===== src/rtl/rv32_pkg.sv =====
// Shared decode-side types: latency classes, register index width and the
// bundled decode request used by the hazard scoreboard.
package rv32_pkg;

  localparam int REG_IDX_W = 5;

  typedef enum logic [1:0] {
    LAT_ALU  = 2'd0,
    LAT_LOAD = 2'd1,
    LAT_LONG = 2'd2,
    LAT_RSVD = 2'd3
  } lat_class_e;

  // Decode-stage fields grouped so a later decode refactor can pass one bus.
  typedef struct packed {
    logic                 valid;
    logic [REG_IDX_W-1:0] rs1;
    logic                 rs1_used;
    logic [REG_IDX_W-1:0] rs2;
    logic                 rs2_used;
    logic [REG_IDX_W-1:0] rd;
    logic                 rd_wr;
    lat_class_e           lat;
  } hz_req_t;

  // The reserved class behaves exactly like a long op.
  function automatic logic is_long(input lat_class_e l);
    return (l == LAT_LONG) || (l == LAT_RSVD);
  endfunction

endpackage


===== src/rtl/hz_flush_timer.sv =====
// Control-hazard flush timer: a redirect (re)loads the counter, which then
// counts down; flush is asserted on the redirect cycle and while nonzero.
module hz_flush_timer #(
  parameter int FLUSH_CYC = 2
) (
  input  logic clk_i,
  input  logic rst_ni,
  input  logic redirect_i,
  output logic flush_o,
  output logic flush_active_o
);

  localparam logic [1:0] LOAD_VAL = 2'(FLUSH_CYC);

  logic [1:0] r_cnt;

  // Countdown register; a new redirect always restarts the full window.
  always_ff @(posedge clk_i or negedge rst_ni) begin
    if (!rst_ni) begin
      r_cnt <= 2'd0;
    end else if (redirect_i) begin
      r_cnt <= LOAD_VAL;
    end else if (r_cnt != 2'd0) begin
      r_cnt <= r_cnt - 2'd1;
    end
  end

  assign flush_active_o = (r_cnt != 2'd0);
  assign flush_o        = flush_active_o | redirect_i;

endmodule


===== src/rtl/hazard_scoreboard.sv =====
// Decode-stage hazard unit: per-register busy scoreboard for loads and
// multi-cycle ops, outstanding long-op counter, stall and flush generation.
module hazard_scoreboard
  import rv32_pkg::*;
#(
  parameter int NREGS     = 32,
  parameter int MAX_LONG  = 2,
  parameter int FLUSH_CYC = 2
) (
  input  logic                 clk_i,
  input  logic                 rst_ni,
  input  logic                 id_valid_i,
  input  logic [REG_IDX_W-1:0] id_rs1_i,
  input  logic [REG_IDX_W-1:0] id_rs2_i,
  input  logic                 id_rs1_used_i,
  input  logic                 id_rs2_used_i,
  input  logic [REG_IDX_W-1:0] id_rd_i,
  input  logic                 id_rd_wr_i,
  input  logic [1:0]           id_lat_i,
  input  logic                 wb_valid_i,
  input  logic [REG_IDX_W-1:0] wb_rd_i,
  input  logic                 wb_long_i,
  input  logic                 ex_redirect_i,
  output logic                 id_stall_o,
  output logic                 flush_o,
  output logic [1:0]           control_hazard_o,
  output logic [NREGS-1:0]     busy_o,
  output logic [31:0]          stall_cnt_o
);

  localparam logic [2:0] LONG_MAX = 3'(MAX_LONG);

  hz_req_t          w_req;
  logic [NREGS-1:0] r_busy;
  logic [NREGS-1:0] w_busy_next;
  logic [NREGS-1:0] w_set_mask;
  logic [NREGS-1:0] w_clr_mask;
  logic [2:0]       r_long_cnt;
  logic [2:0]       w_long_cnt_next;
  logic [31:0]      r_stall_cnt;
  logic             w_redirect;
  logic             w_flush;
  logic             w_flush_active;
  logic             w_long_wb;
  logic             w_req_long;
  logic             w_raw;
  logic             w_waw;
  logic             w_str;
  logic             w_issue;
  logic             w_set_en;
  logic             w_long_inc;

  assign w_req.valid    = id_valid_i;
  assign w_req.rs1      = id_rs1_i;
  assign w_req.rs1_used = id_rs1_used_i;
  assign w_req.rs2      = id_rs2_i;
  assign w_req.rs2_used = id_rs2_used_i;
  assign w_req.rd       = id_rd_i;
  assign w_req.rd_wr    = id_rd_wr_i;
  assign w_req.lat      = lat_class_e'(id_lat_i);

  // Redirect is masked while in reset so every output reads zero then.
  assign w_redirect = ex_redirect_i & rst_ni;

  hz_flush_timer #(
    .FLUSH_CYC(FLUSH_CYC)
  ) u_flush_timer (
    .clk_i          (clk_i),
    .rst_ni         (rst_ni),
    .redirect_i     (w_redirect),
    .flush_o        (w_flush),
    .flush_active_o (w_flush_active)
  );

  assign w_long_wb  = wb_valid_i & wb_long_i;
  assign w_req_long = is_long(w_req.lat);

  // Hazards use the registered scoreboard only; a same-cycle writeback is
  // covered by the register file's write-then-read in the following cycle.
  assign w_raw = (w_req.rs1_used & r_busy[w_req.rs1]) |
                 (w_req.rs2_used & r_busy[w_req.rs2]);
  assign w_waw = w_req.rd_wr & (w_req.rd != '0) & r_busy[w_req.rd];
  assign w_str = w_req_long & (r_long_cnt == LONG_MAX) & ~w_long_wb;

  assign id_stall_o = w_req.valid & (w_raw | w_waw | w_str) & ~w_flush & ~w_redirect;
  assign w_issue    = w_req.valid & ~id_stall_o & ~w_flush;
  assign w_set_en   = w_issue & (w_req.lat != LAT_ALU) & w_req.rd_wr & (w_req.rd != '0);
  assign w_long_inc = w_issue & w_req_long;

  // Per-register set/clear masks; x0 can never become busy.
  genvar gi;
  generate
    for (gi = 0; gi < NREGS; gi++) begin : g_busy
      if (gi == 0) begin : g_x0
        assign w_set_mask[gi]  = 1'b0;
        assign w_clr_mask[gi]  = 1'b0;
        assign w_busy_next[gi] = 1'b0;
      end else begin : g_xn
        assign w_set_mask[gi]  = w_set_en & (w_req.rd == REG_IDX_W'(gi));
        assign w_clr_mask[gi]  = wb_valid_i & (wb_rd_i == REG_IDX_W'(gi));
        assign w_busy_next[gi] = (r_busy[gi] & ~w_clr_mask[gi]) | w_set_mask[gi];
      end
    end
  endgenerate

  // Outstanding long-op count: simultaneous inc/dec cancel, underflow holds 0.
  always_comb begin
    w_long_cnt_next = r_long_cnt;
    if (w_long_inc && !w_long_wb) begin
      w_long_cnt_next = r_long_cnt + 3'd1;
    end else if (!w_long_inc && w_long_wb && (r_long_cnt != 3'd0)) begin
      w_long_cnt_next = r_long_cnt - 3'd1;
    end
  end

  // Scoreboard and long-op counter state.
  always_ff @(posedge clk_i or negedge rst_ni) begin
    if (!rst_ni) begin
      r_busy     <= '0;
      r_long_cnt <= 3'd0;
    end else begin
      r_busy     <= w_busy_next;
      r_long_cnt <= w_long_cnt_next;
    end
  end

  // Saturating count of stalled decode cycles.
  always_ff @(posedge clk_i or negedge rst_ni) begin
    if (!rst_ni) begin
      r_stall_cnt <= 32'd0;
    end else if (id_stall_o && (r_stall_cnt != 32'hFFFF_FFFF)) begin
      r_stall_cnt <= r_stall_cnt + 32'd1;
    end
  end

  assign flush_o          = w_flush;
  assign control_hazard_o = {w_redirect, w_flush_active};
  assign busy_o           = r_busy;
  assign stall_cnt_o      = r_stall_cnt;

  // WAW stalling should make a same-register set and clear impossible.
  a_no_set_clr: assert property (@(posedge clk_i) disable iff (!rst_ni)
    (w_set_mask & w_clr_mask) == '0);

  // A long writeback with nothing outstanding indicates an upstream bug.
  a_no_underflow: assert property (@(posedge clk_i) disable iff (!rst_ni)
    !(w_long_wb && (r_long_cnt == 3'd0)));

endmodule


===== config.mk =====
export PLATFORM = ihp-sg13g2
export DESIGN_NAME = hazard_scoreboard
export DESIGN_NICKNAME = d
export VERILOG_FILES = /design/src/rtl/rv32_pkg.sv /design/src/rtl/hz_flush_timer.sv /design/src/rtl/hazard_scoreboard.sv
export SDC_FILE = /design/constraint.sdc
export NUM_CORES = 1
export LEC_CHECK = 0
export CAP_MARGIN = 20
export CORE_MARGIN = 20
export CORE_UTILIZATION = 35
export CTS_CLUSTER_SIZE = 4
export DETAILED_ROUTE_END_ITERATION = 7
export DONT_BUFFER_PORTS = 1
export PLACE_DENSITY_LB_ADDON = 0.3
export SKIP_CTS_REPAIR_TIMING = 1
export SYNTH_ARGS = -nofsm -noshare
export SYNTH_HDL_FRONTEND = slang
export SYNTH_SLANG_ARGS = --single-unit

===== constraint.sdc =====
create_clock -name clk_i -period 3.8 [get_ports clk_i]
set_clock_uncertainty 0.05 [all_clocks]
set_input_delay 0 -clock clk_i [delete_from_list [all_inputs] [get_ports clk_i]]
set_output_delay 0 -clock clk_i [all_outputs]
set_load 0.01 [all_outputs]

==> results.md, run 1 <==
- Antenna Cells: 0
- Number of synthesis warnings: 1
- Synthesized area per cell: about 18 um^2
- Die height: ~190 um
- Number of port buffers: 0
- Most used cell, CP: dlygate4sd3_1
- Detail Route Antenna Nets: 0
- FMAX: 0.362 GHz
- Crit start category: input port
- CP Cell Sequence: dlygate4sd3_1 > nor2_2 > dlygate4sd3_1 > nand2_2 > o21ai_1 > and2_1 > nor3_2 > nor4_2 > nand4_1 > buf_1 > o21ai_1 > dlygate4sd3_1
- Failing checks: hold timing, fanout limit
- Fin util: between 40% and 50%
- Iteration-0 DRC Markers: 304
- Site row count: 38
- Pins Over Slew Limit: 0
- CTS tree: done
- Crit end category: flip-flop
- WP data required: between 3 and 4 ns
- Vias per cell: 7.59
- Fin crit period: 2.76 ns
- Unique masters post-synth: 37
- Metal2 WL: 9.34 mm
- Part of the Yosys area used for sequential elements: roughly 43%
- Metal4 routed WL: 749 um
- Critical R2R Capture: busy_o[11]$_DFF_PN0_
- Crit-path slowest cell: dlygate4sd3_1
- Total number of vias: 3524
- DP Wirelength: 13.4 mm
- Num CTS Buffers: 17
- Buf/Inv on CP: 4
- Clock Latency Late Sink: 0.29 ns
- WS Path Type: in2reg
- Max Root-Sink Buffers: 2
- H-tree depth: 4
- VDD IR max: 3370 uV
- Hold Crit Class: in2reg
- Nets: 485
- Gr ovfl total: 0
- Number of global-route vias before repair: 3403
- Clock root buffer: buf_8
- WL Metal3: 8.22 mm
- Area Growth Syn to Fin: 13.8%
- Hold_sp: wb_rd_i[3]
- CTS sink cnt: 68
- Gpl congestion: 0.541
- Power Dens Cells: 248 nW/um^2
- Synth Register Bits: a little under 70
- Final wirelength: 18.3 mm
- Setup Viol. Count Final: 0
- Total negative slack: 0 ns
- CP max FO: 6
- Fill cells: around 1.3k
- Worst r2r path cells: 10
- Ratio of cells with drive above 1 in the final layout: roughly 8.4%
- Crit path arrival time: 2.88 ns
- Largest net degree at the start of global routing: 70
- Number of iterations in the first detailed-routing pass: 4
- RSZ-0062 raised after global routing: false
- Io pins: a little under 100
- Die width: roughly 190 um
- Largest stage delay, worst path: 0.45 ns
- Final-report hold violation count: 3
- Hold endpoint: busy_o[6]$_DFF_PN0_
- Status: complete, but fails checks
- CTS clk-pin slew, worst paths: 0.03 ns
- Syn Nets: 459
- Hold Path Depth: 3
- Wire per inst: 39.5 um
- Total Power Consumption: 0.00219 W
- Tap Count: 0
- CP top delay family: buffers and inverters
- Worst Tran Pin Value: ~0.5 ns
- Post-Syn Instances: ~430
- Slew HR: slightly above 80%
- Initial Utilization: a little over a third
- First-pass GRT wire length: 26.0 mm
- DR DRC count: 0
- Period utilization: 72.6%
- GRT Resource Usage Total: 6.55%
- Hold_ws: -0.0203 ns
- Pleak: 847 nW
- R2R Path Start: busy_o[11]$_DFF_PN0_
- Synth Flop Type: dfrbpq_1
- Die area: 35700 um^2
- Initial antenna violation count: 0
- R2R Setup Slk: approximately 1.3 ns
- Mapped cell area: 7780 um^2
- Number of max-fanout violations in the final report: 3
- Core area: 21400 um^2
- Max-cap violations: 0
-- cells in the final DEF, fill, tap and decap left out, types with 4 or more instances in the layout --
cell           instances
xor2_1                 7
dfrbpq_1              68
nand3_1               23
xnor2_1               22
nor4_2                10
dlygate4sd3_1         33
or2_1                  7
mux2_1                13
mux4_1                20
or4_1                  4
and4_1                 6
buf_16                19
and2_1                10
nand3b_1               4
buf_1                  9
nand2b_1              10
a221oi_1               4
o21ai_1               70
nand4_1               12
nor4_1                 5
nand2_1               29
nor2_1                12
nor2b_1                8
inv_1                 26
a21oi_1                6
nor3_1                 6
-- layer usage --
metal | vias up | global-route usage [%] | share of wire (%)
Metal1 | 1675 | - | -
Metal2 | 1709 | 16.2 | 51
Metal3 | 135 | 10.6 | 45
Metal4 | 5 | 0 | 4.1
Metal5 | - | 0 | 0.087
-- worst register-to-register path, delay by kind of cell, from the launching register on --
family	cells	stage delay, ns
buffers and inverters	2	0.63
AND/OR/NAND/NOR	2	0.59
AO/OA/AOI/OAI	4	0.51
multiplexers	2	0.37
flip-flops	1	0.26
-- per-stage QoR --
| stage | cells | cell area (um^2) | worst slack [ns] | hold slack, ns |
|---|---|---|---|---|
| global placement | 399 | 7360 | 1.49 | 0.0556 |
| detailed placement | 399 | 7360 | 1.41 | 0.0597 |
| global route | 464 | 8850 | 0.941 | 0.00231 |
| floorplan | 428 | 7780 | 2.16 | 0.0470 |
| CTS | 428 | 8180 | 1.40 | -0.204 |
| finish | 464 | 8850 | 1.04 | -0.0203 |
-- worst max-delay path by stage --
stage                                          start                          end  slack [ns]  depth (start not counted)
final                                     id_rd_i[2]         busy_o[11]$_DFF_PN0_        1.04                         12
after global routing                      id_rd_i[2]         busy_o[15]$_DFF_PN0_        0.94                         12
after CTS                  r_long_cnt[1]$_DFFE_PN0P_   stall_cnt_o[3]$_DFFE_PN0P_        1.40                         10
after detailed placement   r_long_cnt[1]$_DFFE_PN0P_   stall_cnt_o[3]$_DFFE_PN0P_        1.41                         10
after global placement     r_long_cnt[1]$_DFFE_PN0P_   stall_cnt_o[3]$_DFFE_PN0P_        1.49                         10
after floorplan           stall_cnt_o[6]$_DFFE_PN0P_  stall_cnt_o[15]$_DFFE_PN0P_        2.16                         10
-- cells in the mapped netlist, types with 3 or more instances --
library cell | n | area share, %
mux2_1 | 13 | 3.0
a21o_1 | 3 | 0.49
nor4_1 | 5 | 0.70
dfrbpq_1 | 68 | 43
nand3_1 | 23 | 2.7
or2_1 | 7 | 0.82
nand3b_1 | 4 | 0.65
xnor2_1 | 22 | 4.1
inv_1 | 14 | 0.98
nor2b_1 | 8 | 0.93
nand2_1 | 29 | 2.7
nor2_1 | 12 | 1.1
nand4_1 | 12 | 1.7
and3_1 | 3 | 0.49
and2_1 | 10 | 1.2
buf_4 | 9 | 1.7
mux4_1 | 20 | 9.8
buf_1 | 16 | 1.5
o21ai_1 | 70 | 8.2
a21oi_1 | 6 | 0.70
a221oi_1 | 4 | 0.75
and4_1 | 6 | 1.1
buf_2 | 5 | 0.58
nand2b_1 | 10 | 1.2
or4_1 | 4 | 0.75
nand2_2 | 3 | 0.42
nor4_2 | 10 | 2.8
buf_8 | 8 | 2.4
xor2_1 | 7 | 1.3
nor3_1 | 6 | 0.70
or3_1 | 3 | 0.49
-- final cells by class --
| class | count | area, um^2 | share of cell area (%) |
|---|---|---|---|
| repair buffers | 45 | 740 | 8.36 |
| inverters | 14 | 76.2 | 0.861 |
| clock buffers | 17 | 749 | 8.47 |
| multi-input cells | 307 | 3880 | 43.8 |
| tie cells | 1 | 7.26 | 0.0820 |
| clock inverters | 12 | 65.3 | 0.738 |
| flip-flops and latches | 68 | 3330 | 37.6 |
-- state kept, by name (all words and copies together), names as in the netlist --
name and count:
u_flush_timer.r_cnt 2, stall_cnt_o 32, r_long_cnt 3, busy_o 31
-- cells by family (layout without fill, tap and decap cells) --
family	count (synthesis)	after routing	synth area share (%)
AND/OR/NAND/NOR	161	161	21.4
other	1	1	0.0933
flip-flops	68	68	42.8
multiplexers	33	33	12.8
buffers and inverters	52	88	7.16
XOR/XNOR	29	29	5.41
AO/OA/AOI/OAI	84	84	10.2
-- report_power, final --
| group | internal [W] | switching, W |
|---|---|---|
| logic | 0.0000977 | 0.0000804 |
| registers | 0.00104 | 0.0000674 |
| clock network | 0.000638 | 0.000266 |
Power figures use the tool's default switching activity.
==> run 2, diff against run 1 <==
- clock period: 3.8 -> 2.4 ns (I/O delays scaled with it)
==> results.md, run 2 (synthesis results as in run 1) <==
- Status: complete, but fails checks
- FMAX: 0.449 GHz
- CTS clk-pin slew, worst paths: 0.03 ns
- Number of global-route vias before repair: 3325
- Total negative slack: 0 ns
- CTS sink cnt: about 70
- Crit start category: flip-flop
- Routing usage on Metal4: 0%
- Pins Over Slew Limit: 0
- Nets: 487
- Clock Latency Late Sink: 0.30 ns
- Worst r2r path cells: 10
- Pleak: between 800 and 900 nW
- Final-report hold violation count: 9
- DR DRC count: 0
- Ratio of cells with drive above 1 in the final layout: 8.15%
- Commonest non-fill, non-tap cell in the layout: o21ai_1
- Antenna Cells: 0
- Core area: 21400 um^2
- Die height: 189 um
- Initial antenna violation count: 0
- Final WS setup: 0.172 ns
- Vias per cell: 7.55
- RSZ-0062 raised after global routing: false
- Crit-path slowest cell: dlygate4sd3_1
- Gr ovfl total: 0
- Metal3 Usage GRT: 10.7%
- Num CTS Buffers: 17
- First-pass GRT wire length: around 25 mm
- Setup Viol. Count Final: 0
- Io pins: 99
- Wire per inst: 39.1 um
- Critical path capture point: busy_o[31]$_DFF_PN0_
- Power Dens Cells: 396 nW/um^2
- Die width: 189 um
- Largest stage delay, worst path: roughly 0.4 ns
- Critical path origin: busy_o[11]$_DFF_PN0_
- CP max FO: 8
- Max Root-Sink Buffers: 2
- Clock root buffer: buf_8
- GRT Resource Usage Total: 6.48%
- WP data required: 2.53 ns
- Period utilization: 92.8%
- Gpl congestion: 0.545
- WS Path Type: reg2reg
- H-tree depth: 4
- Iteration-0 DRC Markers: 267
- Initial Utilization: 36.4%
- Largest register FFs: 32
- DP Wirelength: 13.3 mm
- Number of max-fanout violations in the final report: 2
- Critical R2R Capture: busy_o[31]$_DFF_PN0_
- Number of iterations in the first detailed-routing pass: 4
- Failing checks: hold timing, fanout limit
- Detail Route Antenna Nets: 0
- CP Cell Sequence: mux4_1 > mux4_1 > nor2_1 > nor4_2 > a21o_1 > nor4_2 > nand3_1 > buf_1 > o21ai_1 > dlygate4sd3_1
- CTS tree: done
- Fin crit period: 2.23 ns
- Slew HR: between 80% and 90%
- Site row count: 38
- Hold_ws: -0.0155 ns
- Area Growth Syn to Fin: 12.9%
- Most Used Layer, Global Route: Metal2
- Hold Crit Class: in2reg
- VDD IR max: about 7500 uV
- DP Worst Slack: approximately 0.24 ns
- Largest net degree at the start of global routing: 70
- Max-cap violations: 0
- Metal2 Use GR: 15.8%
- Total number of vias: 3519
- Final wirelength: 18.2 mm
- R2R Path Start: busy_o[11]$_DFF_PN0_
- Worst Tran Pin Value: approximately 0.45 ns
- Most frequent cells in the layout: o21ai_1, dfrbpq_1, dlygate4sd3_1
- Total Power Consumption: 0.00347 W
- R2R Setup Slk: 0.17 ns
- Crit end category: flip-flop
- Crit path arrival time: around 2.4 ns
- Die area: approximately 36000 um^2
- Number of port buffers: 0
- Tap Count: 0
[run 2: cell count changes in the layout (fill, tap and decap cells not counted)]
cell           delta
buf_2             +1
buf_1             +4
dlygate4sd3_1     -1
buf_16            -2
[run 2: cell type report]
class / count / area [um^2]
inverter: 14 / 76.2
clock buffer: 17 / 749
multi-input combinational: 307 / 3880
clock inverter: 12 / 65.3
fill: 1278 / 12600
sequential: 68 / 3330
timing repair buffer: 47 / 671
tie: 1 / 7.26
[run 2: stage by stage]
stage               area [um^2]  utilization [%]  std cells
floorplan                  7780                -        428
global placement           7400             34.6        404
detailed placement         7400             34.6        404
CTS                        8210             38.4        433
global route               8780             41.1        466
finish                     8780             41.1        466
[run 2: worst min-delay path by stage]
stage,startpoint,end,slack [ns],cells past startpoint
after floorplan,rst_ni,busy_o[10]$_DFF_PN0_,0.05,0
after global placement,ex_redirect_i,control_hazard_o[1],0.06,1
after detailed placement,ex_redirect_i,control_hazard_o[1],0.06,1
after CTS,id_rd_i[0],busy_o[11]$_DFF_PN0_,-0.21,2
after global routing,id_rd_i[4],busy_o[23]$_DFF_PN0_,0.001,3
final,wb_rd_i[4],busy_o[4]$_DFF_PN0_,-0.02,4
[run 2: critical path: cells and delay by family, from the launching register on]
kind | cells | cell delay, ns
flip-flops | 1 | 0.26
multiplexers | 2 | 0.41
AND/OR/NAND/NOR | 4 | 0.46
buffers and inverters | 2 | 0.59
AO/OA/AOI/OAI | 2 | 0.32
[run 2: metal layers]
metal | up-vias | share of wire [%] | routed length (um)
Metal1 | 1682 | - | -
Metal2 | 1697 | 51 | 9220
Metal3 | 137 | 45 | 8130
Metal4 | 3 | 4.7 | 853
Metal5 | - | 0.093 | 17
[run 2: power by group]
part           internal, W  switching [W]  total [W]
clock              0.00101       0.000430    0.00144
sequential         0.00165       0.000105    0.00176
combinational     0.000150       0.000128   0.000277
==> run 3, diff against run 2 <==
- BUFFER_PORTS_ARGS: default -> -buffer_cell sg13g2_buf_2
- DONT_BUFFER_PORTS: 1 -> default
==> results.md, run 3 (synthesis results as in run 1) <==
- R2R Setup Slk: 0.31 ns
- Gpl congestion: 0.547
- Total number of vias: around 3.7k
- Antenna Cells: 0
- Die height: 189 um
- Vias per cell: approximately 6.7
- Core area: approximately 21000 um^2
- DR DRC count: 0
- VDD IR max: roughly 7600 uV
- Largest register FFs: 32
- Hold Path Depth: 4
- Metal4 routed WL: 820 um
- First-pass GRT wire length: about 27 mm
- CP Cell Sequence: mux4_1 > mux4_1 > nor2_1 > nor4_2 > a21o_1 > nor4_2 > nand4_1 > buf_2 > o21ai_1
- RSZ-0062 raised after global routing: false
- Clock Latency Late Sink: around 0.3 ns
- Number of global-route vias before repair: 3726
- Detail Route Antenna Nets: 0
- Tap Count: 0
- Site row count: 38
- Die area: between 30000 and 40000 um^2
- Die width: roughly 190 um
- Worst r2r path cells: 9
- Crit path arrival time: 2.19 ns
- Gr ovfl total: 0
- Crit start category: flip-flop
- Hold Crit Class: in2reg
- Initial Utilization: 36.4%
- Metal2 WL: slightly above 9 mm
- CP max FO: 7
- Clock root buffer: buf_8
- FMAX: between 0.4 and 0.5 GHz
- Number of port buffers: 97
- Placed cell area: 8390 um^2
- Post-route design area: just over 9000 um^2
- Worst Tran Pin Value: around 0.47 ns
- WS Path Type: reg2reg
- Pins Over Slew Limit: 0
- Crit-path slowest cell: nand4_1
- H-tree depth: 4
- Crit end category: flip-flop
- Hold_ws: -0.00488 ns
- Most frequent cells in the layout: buf_2, o21ai_1, dfrbpq_1
- Area Growth Syn to Fin: 20.0%
- Failing checks: hold timing, fanout limit
- Max-cap violations: 0
- Max Root-Sink Buffers: 2
- Period utilization: 87.0%
- Number of iterations in the first detailed-routing pass: 6
- Wire per inst: roughly 32 um
- DP Worst Slack: 0.320 ns
- Fin crit period: roughly 2.1 ns
- CTS tree: done
- Final wirelength: ~18 mm
- Fin util: 43.7%
- Iteration-0 DRC Markers: roughly 290
- Commonest non-fill, non-tap cell in the layout: buf_2
- Total negative slack: 0 ns
- Largest stage delay, worst path: 0.45 ns
- Number of max-fanout violations in the final report: 1
- GRT Resource Usage Total: 6.58%
- WL Metal3: 7.90 mm
- WP data required: 2.50 ns
- DP Wirelength: 14.3 mm
- Initial antenna violation count: 0
- Final WS setup: between 0.3 and 0.4 ns
- Setup Viol. Count Final: 0
- Status: complete, but fails checks
- Pleak: 814 nW
- Final-report hold violation count: 1
- Critical path origin: busy_o[29]$_DFF_PN0_
- Ratio of cells with drive above 1 in the final layout: 24.4%
- Largest net degree at the start of global routing: 17
- R2R Path Start: busy_o[29]$_DFF_PN0_
- Num CTS Buffers: 17
- Critical R2R Capture: busy_o[3]$_DFF_PN0_
- Io pins: 99
- Slew HR: 81.1%
- Power Dens Cells: 378 nW/um^2
- CTS sink cnt: between 60 and 70
- Critical path capture point: busy_o[3]$_DFF_PN0_
- Nets: roughly 570
- CTS clk-pin slew, worst paths: 0.03 ns
==> run 3: changes by cell type in the layout (fill, tap and decap cells not counted) <==
cell / previous run / this run
buf_1: 13 / 27
buf_2: 1 / 99
buf_16: 17 / 16
dlygate4sd3_1: 32 / 8
==> run 3: worst max-delay path: cells and delay by family (launching register included) <==
family,cells,cell delay (ns)
AND/OR/NAND/NOR,4,0.77
multiplexers,2,0.40
flip-flops,1,0.24
buffers and inverters,1,0.21
AO/OA/AOI/OAI,2,0.29
==> run 3: routing by layer <==
metal | share of wire [%] | GRT usage, % | vias up
Metal1 | - | - | 1860
Metal2 | 51 | 16.9 | 1708
Metal3 | 44 | 10.1 | 128
Metal4 | 4.6 | 0.162 | 0
Metal5 | 0 | 0 | -
==> run 3: stage by stage <==
step                instances  total power [W]
detailed placement        516          0.00210
CTS                       545          0.00354
finish                    553          0.00353
global route              553          0.00365
global placement          516          0.00209
floorplan                 428          0.00195
==> run 3: cell type report <==
| class | instances | area [um^2] |
|---|---|---|
| fillers | 1275 | 12000 |
| clock inverters | 12 | 65.3 |
| multi-input cells | 307 | 3880 |
| tie cells | 1 | 7.26 |
| inverters | 14 | 76.2 |
| repair buffers | 134 | 1220 |
| clock buffers | 17 | 749 |
| flip-flops and latches | 68 | 3330 |
==> run 3: worst min path at each step <==
stage                       start                                  to  slack [ns]
floorplan                  rst_ni                busy_o[10]$_DFF_PN0_        0.05
global placement    ex_redirect_i  u_flush_timer.r_cnt[0]$_DFFE_PN0P_        0.18
detailed placement         rst_ni  u_flush_timer.r_cnt[1]$_DFFE_PN0P_        0.19
CTS                        rst_ni  u_flush_timer.r_cnt[1]$_DFFE_PN0P_       -0.11
global route           id_rd_i[2]                busy_o[18]$_DFF_PN0_       0.004
finish                 id_rd_i[2]                busy_o[16]$_DFF_PN0_      -0.005
==> run 3: power breakdown <==
| part | internal, W | switching (W) |
|---|---|---|
| clock | 0.00101 | 0.000418 |
| combinational | 0.000184 | 0.000182 |
| sequential | 0.00165 | 0.0000806 |
| total | 0.00285 | 0.000680 |
